## config.mk

```make
export PLATFORM = asap7
export DESIGN_NAME = sd_word_assembler
export DESIGN_NICKNAME = d
export VERILOG_FILES = /design/src/rtl/sd_defs_pkg.sv /design/src/rtl/sd_word_hold.sv /design/src/rtl/sd_word_assembler.sv
export SDC_FILE = /design/constraint.sdc
export NUM_CORES = 1
export LEC_CHECK = 0
export BUFFER_PORTS_ARGS = -buffer_cell BUFx2_ASAP7_75t_R
export CAP_MARGIN = 20
export CORE_MARGIN = 1
export CORE_UTILIZATION = 39
export CORNER = WC
export CTS_CLUSTER_SIZE = 20
export DETAILED_ROUTE_END_ITERATION = 10
export PLACE_DENSITY = 0.58
export SLEW_MARGIN = 20
export SYNTH_ARGS = -nofsm -noshare
export SYNTH_HDL_FRONTEND = slang
export SYNTH_SLANG_ARGS = --single-unit
export TNS_END_PERCENT = 5
```

## constraint.sdc

```tcl
# times in ps, capacitances in fF
create_clock -name SIM_CLK -period 320 [get_ports SIM_CLK]
set_input_delay 64 -clock SIM_CLK [delete_from_list [all_inputs] [get_ports SIM_CLK]]
set_output_delay 64 -clock SIM_CLK [all_outputs]
set_load 1 [all_outputs]
```

## src/rtl/sd_defs_pkg.sv

```systemverilog
// Shared definitions for the serial word assembler: FSM encodings, default frame
// width and the odd-parity convention used when judging a received frame.
package sd_defs;

  typedef enum logic [1:0] {
    ST_IDLE   = 2'd0,
    ST_SHIFT  = 2'd1,
    ST_PARITY = 2'd2
  } sd_state_t;

  localparam int SD_WORD_BITS_DEFAULT = 26;

  // A good frame has an odd number of ones across data bits plus parity bit.
  localparam logic SD_ODD_PARITY = 1'b1;

  function automatic logic sd_parity_ok(input logic data_xor, input logic parity_bit);
    return (data_xor ^ parity_bit) == SD_ODD_PARITY;
  endfunction

endpackage

```

## src/rtl/sd_word_hold.sv

```systemverilog
// Holding register for completed words: valid/read handshake and sticky overrun.
// A completion that finds an unread word (and no read this cycle) is dropped.
module sd_word_hold
  import sd_defs::*;
#(
  parameter int WORD_BITS = SD_WORD_BITS_DEFAULT
) (
  input  logic                 clk,
  input  logic                 rst_n,
  input  logic                 load,
  input  logic [WORD_BITS-1:0] word_in,
  input  logic                 perr_in,
  input  logic                 rd,
  output logic [WORD_BITS-1:0] word,
  output logic                 word_valid,
  output logic                 parity_err,
  output logic                 overrun
);

  logic [WORD_BITS-1:0] word_reg;
  logic                 valid_reg;
  logic                 perr_reg;
  logic                 overrun_reg;

  always_ff @(posedge clk or negedge rst_n) begin
    if (!rst_n) begin
      word_reg    <= '0;
      valid_reg   <= 1'b0;
      perr_reg    <= 1'b0;
      overrun_reg <= 1'b0;
    end else if (load) begin
      // A read in the same cycle frees the register for the incoming word.
      if (!valid_reg || rd) begin
        word_reg  <= word_in;
        perr_reg  <= perr_in;
        valid_reg <= 1'b1;
      end else begin
        overrun_reg <= 1'b1;
      end
    end else if (rd) begin
      valid_reg <= 1'b0;
    end
  end

  assign word       = word_reg;
  assign word_valid = valid_reg;
  assign parity_err = perr_reg;
  assign overrun    = overrun_reg;

endmodule

```

## src/rtl/sd_word_assembler.sv

```systemverilog
// Collects an MSB-first serial word plus odd parity bit and hands it to sd_word_hold.
// Optional stalled-frame timeout is enabled by defining SD_FRAME_TIMEOUT_EN.
module sd_word_assembler
  import sd_defs::*;
#(
  parameter int WORD_BITS = SD_WORD_BITS_DEFAULT
`ifdef SD_FRAME_TIMEOUT_EN
  ,
  parameter int TIMEOUT_CYCLES = 64
`endif
) (
  input  logic                 SIM_CLK,
  input  logic                 SIM_RST,
  input  logic                 DATA,
  input  logic                 SAMPLE,
  input  logic                 START,
  input  logic                 RD,
  output logic [WORD_BITS-1:0] WORD,
  output logic                 WORD_VALID,
  output logic                 PARITY_ERR,
  output logic                 OVERRUN,
  output logic                 ABORT,
  output logic                 BUSY
);

  localparam int CNT_W = $clog2(WORD_BITS + 1);
  localparam logic [CNT_W-1:0] LAST_CNT = CNT_W'(WORD_BITS);

  sd_state_t            state_reg;
  logic [CNT_W-1:0]     cnt_reg;
  logic [WORD_BITS-1:0] shift_reg;
  logic                 par_reg;
  logic                 abort_reg;
  logic                 busy_reg;
  logic                 timeout;
  logic                 load;
  logic                 perr_in;

`ifdef SD_FRAME_TIMEOUT_EN
  localparam int IDLE_W = $clog2(TIMEOUT_CYCLES + 1);
  logic [IDLE_W-1:0] idle_cnt_reg;

  // Fires on the TIMEOUT_CYCLES-th consecutive busy cycle without a strobe.
  assign timeout = busy_reg && !START && (idle_cnt_reg == IDLE_W'(TIMEOUT_CYCLES - 1));

  always_ff @(posedge SIM_CLK or negedge SIM_RST) begin
    if (!SIM_RST) begin
      idle_cnt_reg <= '0;
    end else if (!busy_reg || SAMPLE || START || timeout) begin
      idle_cnt_reg <= '0;
    end else begin
      idle_cnt_reg <= idle_cnt_reg + IDLE_W'(1);
    end
  end
`else
  assign timeout = 1'b0;
`endif

  assign load    = (state_reg == ST_PARITY) && SAMPLE && !START && !timeout;
  assign perr_in = !sd_parity_ok(par_reg, DATA);

  always_ff @(posedge SIM_CLK or negedge SIM_RST) begin
    if (!SIM_RST) begin
      state_reg <= ST_IDLE;
      cnt_reg   <= '0;
      shift_reg <= '0;
      par_reg   <= 1'b0;
      abort_reg <= 1'b0;
      busy_reg  <= 1'b0;
    end else begin
      abort_reg <= 1'b0;
      if (START) begin
        // New frame; a coincident SAMPLE is bit 0 of it.
        abort_reg <= (state_reg != ST_IDLE);
        busy_reg  <= 1'b1;
        shift_reg <= WORD_BITS'(DATA & SAMPLE);
        par_reg   <= DATA & SAMPLE;
        cnt_reg   <= SAMPLE ? CNT_W'(1) : '0;
        state_reg <= (SAMPLE && (WORD_BITS == 1)) ? ST_PARITY : ST_SHIFT;
      end else if (timeout) begin
        abort_reg <= 1'b1;
        busy_reg  <= 1'b0;
        state_reg <= ST_IDLE;
      end else if (SAMPLE) begin
        case (state_reg)
          ST_SHIFT: begin
            shift_reg <= (shift_reg << 1) | WORD_BITS'(DATA);
            par_reg   <= par_reg ^ DATA;
            cnt_reg   <= cnt_reg + CNT_W'(1);
            if (cnt_reg + CNT_W'(1) == LAST_CNT) begin
              state_reg <= ST_PARITY;
            end
          end
          ST_PARITY: begin
            state_reg <= ST_IDLE;
            busy_reg  <= 1'b0;
          end
          default: ;
        endcase
      end
    end
  end

  sd_word_hold #(
    .WORD_BITS(WORD_BITS)
  ) u_hold (
    .clk       (SIM_CLK),
    .rst_n     (SIM_RST),
    .load      (load),
    .word_in   (shift_reg),
    .perr_in   (perr_in),
    .rd        (RD),
    .word      (WORD),
    .word_valid(WORD_VALID),
    .parity_err(PARITY_ERR),
    .overrun   (OVERRUN)
  );

  assign ABORT = abort_reg;
  assign BUSY  = busy_reg;

endmodule

```

* Word-level counts from Yosys, hierarchy flattened
Index checks and enable logic that the tools add are counted.
Cells by class: eq/ne operators 5, add/subtract/negate cells 1, bitwise operators 5, reductions and logical operators 18, mux-type cells 21
Operator list (number):
- $mux 26 | 3
- $or 26x1->26 | 1
- $mux 5 | 3
- $mux 1 | 11
- $reduce_and 2->1 | 5
- $reduce_bool 2->1 | 5
- $mux 2 | 3
- $add 5x1->5 const B | 1
- $eq 5x5->1 const B | 1
- $pmux 2 s2 | 1
- $logic_not 1->1 | 3
- $ne 3x3->1 const B | 1
- $reduce_and 3->1 | 1
- $reduce_bool 3->1 | 1
- $and 1x1->1 | 2
- $eq 2x1->1 const B | 1
- $eq 2x2->1 const B | 1
- $logic_and 1x1->1 | 2
- $ne 2x1->1 const B | 1
- $logic_or 1x1->1 | 1
- $not 1->1 | 1
- $xor 1x1->1 | 1
Storage, ports and cells: logic and storage cells 60, register bits after elaboration 65, input bits 6, output and inout port bits 31

* Longest topological paths before layout
Gate-level depths: netlist (run 1).
word-level depth 6, depth in mapped cells 7, mapped depth without buffers 4

* Cells and area by module
A second synthesis (run 1) with hierarchy kept.
Unflattened totals: cell total of the unflattened synthesis 264, area, all modules 43.288 µm²
Modules (own cells, without submodules):
- sd_word_assembler | cells an instance 136, instances 1, seq. area each 13.647 µm², area an instance 23.678 µm²
- sd_word_hold | cells an instance 128, instances 1, seq. area each 10.993 µm², area an instance 19.610 µm²

* Least setup slack after synthesis (run 1)
OpenSTA, ideal clock, no wires.
path kind register to register, start register state_reg[0], end register shift_reg[12], path buffers 3, slack -29.1 ps, stages on the path, launching flop included 7, data required time 286.7 ps, clock period less this slack 349.1 ps, setup time 33.3 ps, arrival time 315.8 ps, cells stage by stage DFFASRHQNx1 -> INVx2 -> AND3x1 -> BUFx6f -> BUFx3 -> OA211x2 -> BUFx2
Between the ends: longest elaborated chain between the ends 3
RTL lines:
- start: declaration | RTL line sd_word_assembler.sv:29 | sd_state_t state_reg;
- start signal: assignment | RTL line sd_word_assembler.sv:79 | state_reg <= (SAMPLE && (WORD_BITS == 1)) ? ST_PARITY : ST_SHIFT;
- $eq 2x1->1 | RTL line sd_word_assembler.sv:85 | case (state_reg)
- $reduce_bool 2->1 (no source line)
- $reduce_and 2->1 (no source line)
- end signal: assignment | RTL line sd_word_assembler.sv:76 | shift_reg <= WORD_BITS'(DATA & SAMPLE);
- end signal: assignment | RTL line sd_word_assembler.sv:87 | shift_reg <= (shift_reg << 1) | WORD_BITS'(DATA);
- end: declaration | RTL line sd_word_assembler.sv:31 | logic [WORD_BITS-1:0] shift_reg;
Every way passes these cells. A chain may end at the register's enable or synchronous reset.

* Worst setup path in the final report (run 1)
start register u_hold.valid_reg, in the netlist u_hold.word_valid, end register u_hold.perr_reg, in the netlist u_hold.parity_err
Between the ends: longest elaborated chain between the ends 3
RTL lines:
- start: declaration | RTL line sd_word_hold.sv:21 | logic valid_reg;
- start signal: assignment | RTL line sd_word_hold.sv:28 | valid_reg <= 1'b0;
- start signal: assignment | RTL line sd_word_hold.sv:36 | valid_reg <= 1'b1;
- start signal: assignment | RTL line sd_word_hold.sv:41 | valid_reg <= 1'b0;
- $logic_not 1->1 | RTL line sd_word_hold.sv:33 | if (!valid_reg || rd) begin
- $logic_or 1x1->1 | RTL line sd_word_hold.sv:33
- $reduce_and 2->1 (no source line)
- end signal: assignment | RTL line sd_word_hold.sv:35 | perr_reg <= perr_in;
- end: declaration | RTL line sd_word_hold.sv:22 | logic perr_reg;
Every way passes these cells.

==> flow_metrics.tcl, run 1 <==
set metrics [dict create \
    firstDrtPassIters 4 \
    synth_top_cells_by_area "DFFASRHQNx1 54%, NAND2x1 10%, OA211x2 6.6%" \
    multi_input_area_sq_um 14.4 \
    dp_slack_ps -10.5 \
    hp-class "primary input to asynchronous set/reset pin" \
    worst_pin_slew_ps 144 \
    crit_fanout 14 \
    path_cells "OR2x2 > AND5x2 > BUFx6f > NAND2x1 > OA21x2" \
    rows 39 \
    ios 37 \
    ys_warn_count 1 \
    grt_pass1_vias 2592 \
    syn_to_final_growth_pct 18.2 \
    cts_tree "built" \
    cp.required_ps 381 \
    start_util_pct 40.4 \
    path_clk_slew_ps 31 \
    clkLatencyLatePin_ps 88 \
    violations "negative setup slack" \
    pwr-share-clk_pct 46.6 \
    period_minus_slack_ps 332 \
    drc 0 \
    gp_congestion 0.509 \
    diodes 0 \
    syn_area_sq_um 45.7 \
    max_clock_freq_mhz 3010 \
    stdcell_count 483 \
    r2r_cells 5 \
    core_sq_um 113 \
    slowest_delay_ps 95 \
    async_reset_ff_share_pct 100 \
    clock_sinks 65 \
    power_uw 309 \
    port_buffers 36 \
    setup.worst_path.start_class "flop" \
    drive_above_1_share_pct 36.3 \
    drv_cap 0 \
    slowest_stage "DFFASRHQNx1" \
    yosys-top-cells-count "65 x DFFASRHQNx1, 54 x NAND2x1, 50 x INVx1" \
    dp_hpwl_um 511 \
    leakage_uw 0.562 \
    grt_pass1_wl_mm 1.23 \
    yosysTopAreaCell "DFFASRHQNx1" \
    dr_total_vias 2787 \
    wl_um 754 \
    seq_power_share_pct 41.9 \
    cts_max_level 3 \
    cellPowerDensity_nw_per_um2 5720 \
    ff_latch_area_sq_um 24.6 \
    cts_made_buffers 9 \
    synth_top_area_share_pct 53.9 \
    fillers 600 \
    grt_max_degree 34 \
    seq_area_frac_synth_pct 53.9 \
    synth.ff_latch_count 65 \
    hold_viol_final 0 \
    rsz0062_at_grt "true" \
    die_w_um 12.8 \
    clock_path_buffers 2 \
    crit_arrival_ps 392 \
    grt.total_usage_pct 5.86 \
    ir_drop_mv 2.10 \
    max_slew_margin_pct 55.1 \
    p_int_uw 219 \
    dieHeight_um 12.8 \
    synth_area_per_cell_sq_um 0.151 \
    clock_skew_ps 5.46 \
    detail-route-antenna-nets 0 \
    cts_root_buf "BUFx4" \
    p_sw_uw 89.5 \
    synth_cell_types 27 \
    comb_power_share_pct 11.5 \
    worst_slack_ps -11.7 \
    p_sw_share_pct 29.0 \
    period_share_pct 104 \
    synthCells 303 \
    dieArea_sq_um 164 \
    finalSetupViolations 40 \
    grt_overflow 0 \
    maxSlewViolCount 0 \
    status "finished with violations" \
    nNetsFinal 406 \
    end_kind "flop" \
    vias_per_cell 5.77 \
    place_inst 462 \
    avgRoutedWirePerCell_um 1.56 \
    synth_flop_cell "DFFASRHQNx1" \
    synth.most_common_cell "DFFASRHQNx1" \
    drt_iter0_drc 139 \
    critPathKind "flop to flop" \
]
==> power groups by stage <==
stage | clock, uW | sequential [uW] | combinational, uW
after floorplan | 0 | 132 | 33.4
after global placement | 0 | 133 | 33.7
after detailed placement | 0 | 133 | 34.1
after CTS | 147 | 129 | 34.6
after global routing | 153 | 130 | 38.0
final | 144 | 129 | 35.5
==> per-stage QoR <==
stage	instance area (sq um)	util, %	hold WS, ps	TNS [ps]
floorplan	48.5	-	35.8	-1080
global placement	51.0	45.1	82.2	-187
CTS	53.6	47.4	8.26	-261
finish	54.0	47.7	7.21	-298
detailed placement	51.0	45.1	84.8	-328
global route	54.0	47.7	7.48	-664
==> metal layers <==
metal	wire (um)	share of wire, %	GRT usage (%)
M2	312	41	13.4
M3	359	48	11.0
M4	54	7.2	1.85
M5	28	3.7	2.76
M6	0	0	0
M7	0	0	0
==> cells in the final DEF (no fill, tap or decap), types with 3 or more instances in the layout <==
cell type,Yosys,routed
BUFx3,16,6
INVx2,3,3
INVx1,50,50
OA21x2,28,28
AO21x1,4,4
NAND2x1,54,54
DFFASRHQNx1,65,65
OR2x2,3,3
OAI21x1,5,5
BUFx6f,13,7
TIEHIx1,1,65
BUFx2,10,51
BUFx8,0,3
OR3x1,4,4
OA211x2,26,26
BUFx4,0,9
AND3x1,5,4
==> layout make-up <==
class / count / share of cell area (%)
sequential: 65 / 45.6
multi-input combinational: 142 / 26.7
timing repair buffer: 64 / 10.3
tie: 65 / 5.26
inverter: 53 / 4.37
tap: 78 / 4.21
clock buffer: 15 / 3.32
clock inverter: 1 / 0.135
==> repair_timing <==
action	4_1_cts	5_1_grt
setup buffers	0	2
gates cloned	1	1
resized for setup	11	3
hold buffers	1	0
pin swaps	3	8
endpoints found under the hold margin	25	0
endpoints found under the setup margin	50	57
==> critical path, delay by kind of cell, from the launching register on <==
family	cells	cell delay, ps
AND/OR/NAND/NOR	3	127
flip-flops	1	95
buffers and inverters	1	43
AO/OA/AOI/OAI	1	34
==> kinds of logic (layout without fill, tap and decap cells) <==
family | Yosys count | after routing | share of synthesized area [%]
buffers and inverters | 95 | 133 | 15.1
XOR/XNOR | 3 | 3 | 1.08
other | 1 | 65 | 0.0957
AND/OR/NAND/NOR | 74 | 74 | 14.4
AO/OA/AOI/OAI | 65 | 65 | 15.5
flip-flops | 65 | 65 | 53.9
==> final timing paths <==
kind                                    from           endpoint  slack (ps)
max                        u_hold.word_valid  u_hold.parity_err         -12
min                                  SIM_RST  u_hold.parity_err           7
max reg2reg                u_hold.word_valid  u_hold.parity_err         -12
min reg2reg                   u_hold.overrun     u_hold.overrun          85
max in group asynchronous            SIM_RST      shift_reg[11]         195
min in group SIM_CLK                    DATA            par_reg          12
Power figures use the tool's default switching activity.
==> run 2: changes to the inputs <==
- BUFFER_PORTS_ARGS: -buffer_cell BUFx2_ASAP7_75t_R -> default
- CELL_PAD_IN_SITES_DETAIL_PLACEMENT: default -> 0
- CELL_PAD_IN_SITES_GLOBAL_PLACEMENT: default -> 2
- DONT_BUFFER_PORTS: default -> 1
- PLACE_DENSITY: 0.58 -> 0.74
==> run 2 against run 1 <==
Effect of this change: the run still ends with negative setup slack unresolved; fmax decreased by 2.1%; via count decreased by 6.9%; flip-flop and latch count unchanged; clock power decreased by 3%; register-to-register slack got worse by 7 ps; worst setup slack got worse by 7.0 ps; global-route usage decreased by 0.33 points; sequential share of layout area increased by 2.9 points; count of clock-buffer cells in the layout decreased by 4; critical path type unchanged; largest power group unchanged.
==> flow_metrics.tcl, run 2 (synthesized netlist as in run 1, its figures left out) <==
set metrics [dict create \
    clock_skew_ps 5.54 \
    rsz0062_at_grt "true" \
    p_sw_uw 96.7 \
    status "finished with violations" \
    port_buffers 0 \
    core_sq_um 113 \
    setup.worst_path.start_class "flop" \
    grt.total_usage_pct 5.52 \
    crit_fanout 4 \
    seq_power_share_pct 42.8 \
    end_kind "flop" \
    max_clock_freq_mhz 2950 \
    vias_per_cell 5.78 \
    worst_pin_slew_ps 152 \
    rows 39 \
    layout_common_cells "65 x DFFASRHQNx1, 65 x TIEHIx1, 54 x NAND2x1" \
    p_int_uw 204 \
    dieArea_sq_um 164 \
    avgRoutedWirePerCell_um 1.56 \
    hold_viol_final 0 \
    die_w_um 12.8 \
    maxSlewViolCount 0 \
    detail-route-antenna-nets 0 \
    grt_pass1_vias 2344 \
    drv_cap 0 \
    cp.required_ps 383 \
    final_util_pct 44.9 \
    cts_root_buf "BUFx4" \
    gp_congestion 0.491 \
    grt_overflow 0 \
    nNetsFinal 372 \
    comb_power_share_pct 11.1 \
    cellPowerDensity_nw_per_um2 5930 \
    drc 0 \
    grt_max_degree 66 \
    clkLatencyLatePin_ps 91 \
    dp_slack_ps -18.9 \
    diodes 0 \
    firstDrtPassIters 4 \
    drive_above_1_share_pct 30.2 \
    period_minus_slack_ps 339 \
    dp_hpwl_um 452 \
    period_share_pct 106 \
    grt_pass1_wl_mm 1.14 \
    wl_um 702 \
    hp-class "primary input to asynchronous set/reset pin" \
    ios 37 \
    clock_sinks 65 \
    path_clk_slew_ps 35 \
    start_util_pct 40.4 \
    violations "negative setup slack" \
    cts_tree "built" \
    worst_slack_ps -18.7 \
    leakage_uw 0.475 \
    fillers 634 \
    syn_to_final_growth_pct 11.2 \
    pwr-share-clk_pct 46.0 \
    max_slew_margin_pct 52.6 \
    finalSetupViolations 52 \
    ir_drop_mv 2.82 \
    drt_iter0_drc 80 \
    cts_max_level 3 \
    dr_total_vias 2594 \
    p_sw_share_pct 32.1 \
    dieHeight_um 12.8 \
    fin_hold_ws_ps 5.12 \
    critPathKind "flop to flop" \
    crit_arrival_ps 402 \
    clock_path_buffers 2 \
    cts_made_buffers 9 \
]
==> run 2: cell types whose count changed in the layout (fill, tap and decap cells not counted), moves of 2 or more <==
cell	before	now
BUFx2	51	23
BUFx3	6	1
BUFx6f	7	3
BUFx10	2	4
BUFx8	3	1
INVx5	0	2
==> run 2: worst paths after layout <==
path	from	slack [ps]	cells after the start	endpoint
setup / recovery	state_reg[1]	-19	5	cnt_reg[4]
hold / removal	SIM_RST	5	2	u_hold.word[24]
setup reg to reg	state_reg[1]	-19	5	cnt_reg[4]
hold reg to reg	u_hold.overrun	81	1	u_hold.overrun
max in group asynchronous	SIM_RST	265	2	u_hold.word[16]
min in group SIM_CLK	DATA	6	3	u_hold.parity_err
==> run 2: critical path, stage by stage, from the launching register on <==
cell and delay [ps]:
DFFASRHQNx1 104, INVx2 22, BUFx2 33, OR5x1 82
OAI21x1 26, AND3x2 43
==> run 2: per-stage QoR <==
stage	instance area, sq um	total power [uW]	TNS, ps	std cells
global placement	47.9	159	-512	421
detailed placement	47.9	160	-557	421
floorplan	48.5	166	-1080	367
finish	50.8	301	-488	449
global route	50.8	313	-914	449
CTS	50.6	303	-482	446
==> run 2: final cells by class <==
type | count | area, sq um | area share [%]
Sequential cell | 65 | 24.6 | 48.5
Multi-Input combinational cell | 142 | 14.2 | 27.9
Tie cell | 65 | 2.84 | 5.59
Timing Repair Buffer | 30 | 2.78 | 5.48
Inverter | 53 | 2.36 | 4.65
Tap cell | 78 | 2.27 | 4.48
Clock buffer | 11 | 1.33 | 2.61
Clock inverter | 5 | 0.437 | 0.861
==> run 2: power by group through the flow <==
stage	clock network [uW]	registers, uW	logic (uW)
2_1_floorplan	0	132	33.4
3_3_place_gp	0	133	26.9
3_5_place_dp	0	133	27.0
4_1_cts	141	129	32.7
5_1_grt	148	129	36.0
6_report	139	129	33.5
==> run 2: what timing repair did <==
item / 4_1_cts / 5_1_grt
pin swaps: 1 / 1
setup buffers: 0 / 1
hold endpoints to repair: 74 / 5
endpoints found under the setup margin: 54 / 57
hold buffers: 9 / 2
==> run 2: per-layer routing <==
metal | share of wire, % | up-vias | GRT usage [%] | wire length [um]
M3 | 45 | 112 | 9.79 | 318
M7 | 0 | - | 0 | 0
M5 | 5.0 | 2 | 2.56 | 35
M1 | - | 988 | - | -
M4 | 6.8 | 39 | 1.99 | 48
M2 | 43 | 1453 | 13.1 | 299
M6 | 0 | 0 | 0 | 0
==> run 3: changes to the inputs <==
- CORE_UTILIZATION: 39 -> 43
- PLACE_DENSITY: 0.74 -> 0.78
- clock period: 320 -> 350 ps (I/O delays scaled with it)
==> run 3 against run 2 <==
Effect of this change: the flow still finishes with violations (negative setup slack); final cell count decreased by 1.6%; hold slack improved by 0.88 ps; fmax decreased by 4.6%; flip-flop and latch count unchanged; total power decreased by 7.1%; die area decreased by 7.9%.
==> flow_metrics.tcl, run 3 (synthesized netlist as in run 1, its figures left out) <==
set metrics [dict create \
    pwr-share-clk_pct 47.1 \
    max_slew_margin_pct 50.1 \
    dr_total_vias 2631 \
    cts_root_buf "BUFx2" \
    rows 37 \
    dp_slack_ps 2.19 \
    diodes 0 \
    fillers 568 \
    clock_path_buffers 2 \
    drv_cap 0 \
    crit_arrival_ps 420 \
    core_sq_um 102 \
    comb_power_share_pct 10.8 \
    end_kind "flop" \
    gp_congestion 0.504 \
    dieHeight_um 12.3 \
    clock_sinks 65 \
    path_cells "BUFx2 > BUFx3 > AND3x2 > BUFx6f > NAND2x1 > OA211x2" \
    worst_pin_slew_ps 160 \
    ff_latch_area_sq_um 24.6 \
    period_minus_slack_ps 355 \
    drive_above_1_share_pct 29.9 \
    vias_per_cell 5.95 \
    wl_um 716 \
    cp_top_family "flip-flops" \
    final.setup.tns_ps -14.3 \
    grt_pass1_vias 2479 \
    start_util_pct 44.6 \
    cts_made_buffers 9 \
    rsz0062_at_grt "true" \
    cellPowerDensity_nw_per_um2 5500 \
    nNetsFinal 369 \
    period_share_pct 101 \
    avgRoutedWirePerCell_um 1.62 \
    cts_tree "built" \
    ios 37 \
    setup.worst_path.start_class "flop" \
    violations "negative setup slack" \
    dr_wl_m4_um 45 \
    drt_iter0_drc 81 \
    rr_endpoint "shift_reg[9]" \
    r2r_cells 6 \
    r2r_start "state_reg[1]" \
    grt_max_degree 66 \
    grt_pass1_wl_mm 1.13 \
    power_uw 280 \
    stdcell_count 442 \
    firstDrtPassIters 4 \
    final_util_pct 49.7 \
    clkLatencyLatePin_ps 93 \
    cts_max_level 3 \
    critPathKind "flop to flop" \
    hp-class "primary input to asynchronous set/reset pin" \
    wl_m3_um 348 \
    grt.total_usage_pct 5.88 \
    drc 0 \
    ir_drop_mv 1.75 \
    grt_overflow 0 \
    multi_input_area_sq_um 14.3 \
    dieArea_sq_um 152 \
    worst_slack_ps -5.02 \
    finalSetupViolations 8 \
    detail-route-antenna-nets 0 \
    status "finished with violations" \
    p_int_uw 199 \
    path_clk_slew_ps 49 \
    port_buffers 0 \
    die_w_um 12.3 \
    crit_fanout 12 \
    p_sw_uw 80.1 \
    cp_num_buf_inv 3 \
    slowest_stage "DFFASRHQNx1" \
    max_clock_freq_mhz 2820 \
    cp.required_ps 415 \
    syn_to_final_growth_pct 11.4 \
    place_inst 415 \
    rrSetupSlack_ps -5 \
    maxSlewViolCount 0 \
    p_sw_share_pct 28.6 \
    leakage_uw 0.480 \
    seq_power_share_pct 42.1 \
    wl_m2_um 293 \
    layout_common_cells "65 x DFFASRHQNx1, 65 x TIEHIx1, 54 x NAND2x1" \
    clock_skew_ps 9.02 \
    slowest_delay_ps 114 \
    dp_hpwl_um 449 \
    hold_viol_final 0 \
]
[run 3: changes by cell type in the layout (fill, tap and decap cells not counted), sizes merged]
cell and change:
BUF +2, INV -5
[run 3: routing by layer]
metal | global-route usage, % | vias up | share of wire, %
M7 | 0 | - | 0
M6 | 0 | 0 | 0
M5 | 2.58 | 0 | 3.9
M4 | 1.75 | 34 | 6.3
M3 | 11.6 | 101 | 49
M2 | 13.0 | 1514 | 41
M1 | - | 982 | -
[run 3: timing repair]
action	in CTS	in global routing
cloned	0	2
hold buffers	7	1
hold endpoints to repair	74	1
setup buffers	0	1
setup endpoints to repair	14	31
[run 3: stage by stage]
stage               instance area [sq um]  hold slack (ps)
finish                               50.9             6.00
global route                         50.9             2.13
CTS                                  50.3             2.10
detailed placement                   47.7             43.9
global placement                     47.7             43.9
floorplan                            48.5             41.8
[run 3: power groups by stage]
stage / Clock, uW / Sequential, uW / Combinational [uW]
after detailed placement: 0 / 121 / 24.8
after global routing: 141 / 118 / 32.4
after floorplan: 0 / 121 / 30.5
after global placement: 0 / 121 / 24.6
final: 132 / 118 / 30.3
after CTS: 134 / 118 / 29.9
[run 3: layout make-up]
type | count | share of cell area, %
Timing Repair Buffer | 27 | 5.24
Sequential cell | 65 | 48.4
Inverter | 53 | 4.64
Tie cell | 65 | 5.58
Clock buffer | 16 | 3.75
Multi-Input combinational cell | 142 | 28.1
Tap cell | 74 | 4.24
[run 3: worst max path at each step]
stage                       startpoint         endpoint  slack (ps)  depth (start not counted)
after global placement    state_reg[1]  u_hold.word[19]           6                          4
after detailed placement  state_reg[1]  u_hold.word[19]           2                          4
after floorplan           state_reg[0]    shift_reg[12]         0.9                          6
after CTS                 state_reg[1]  u_hold.word[18]          -2                          4
after global routing      state_reg[1]     shift_reg[9]         -15                          6
final                     state_reg[1]     shift_reg[9]          -5                          6
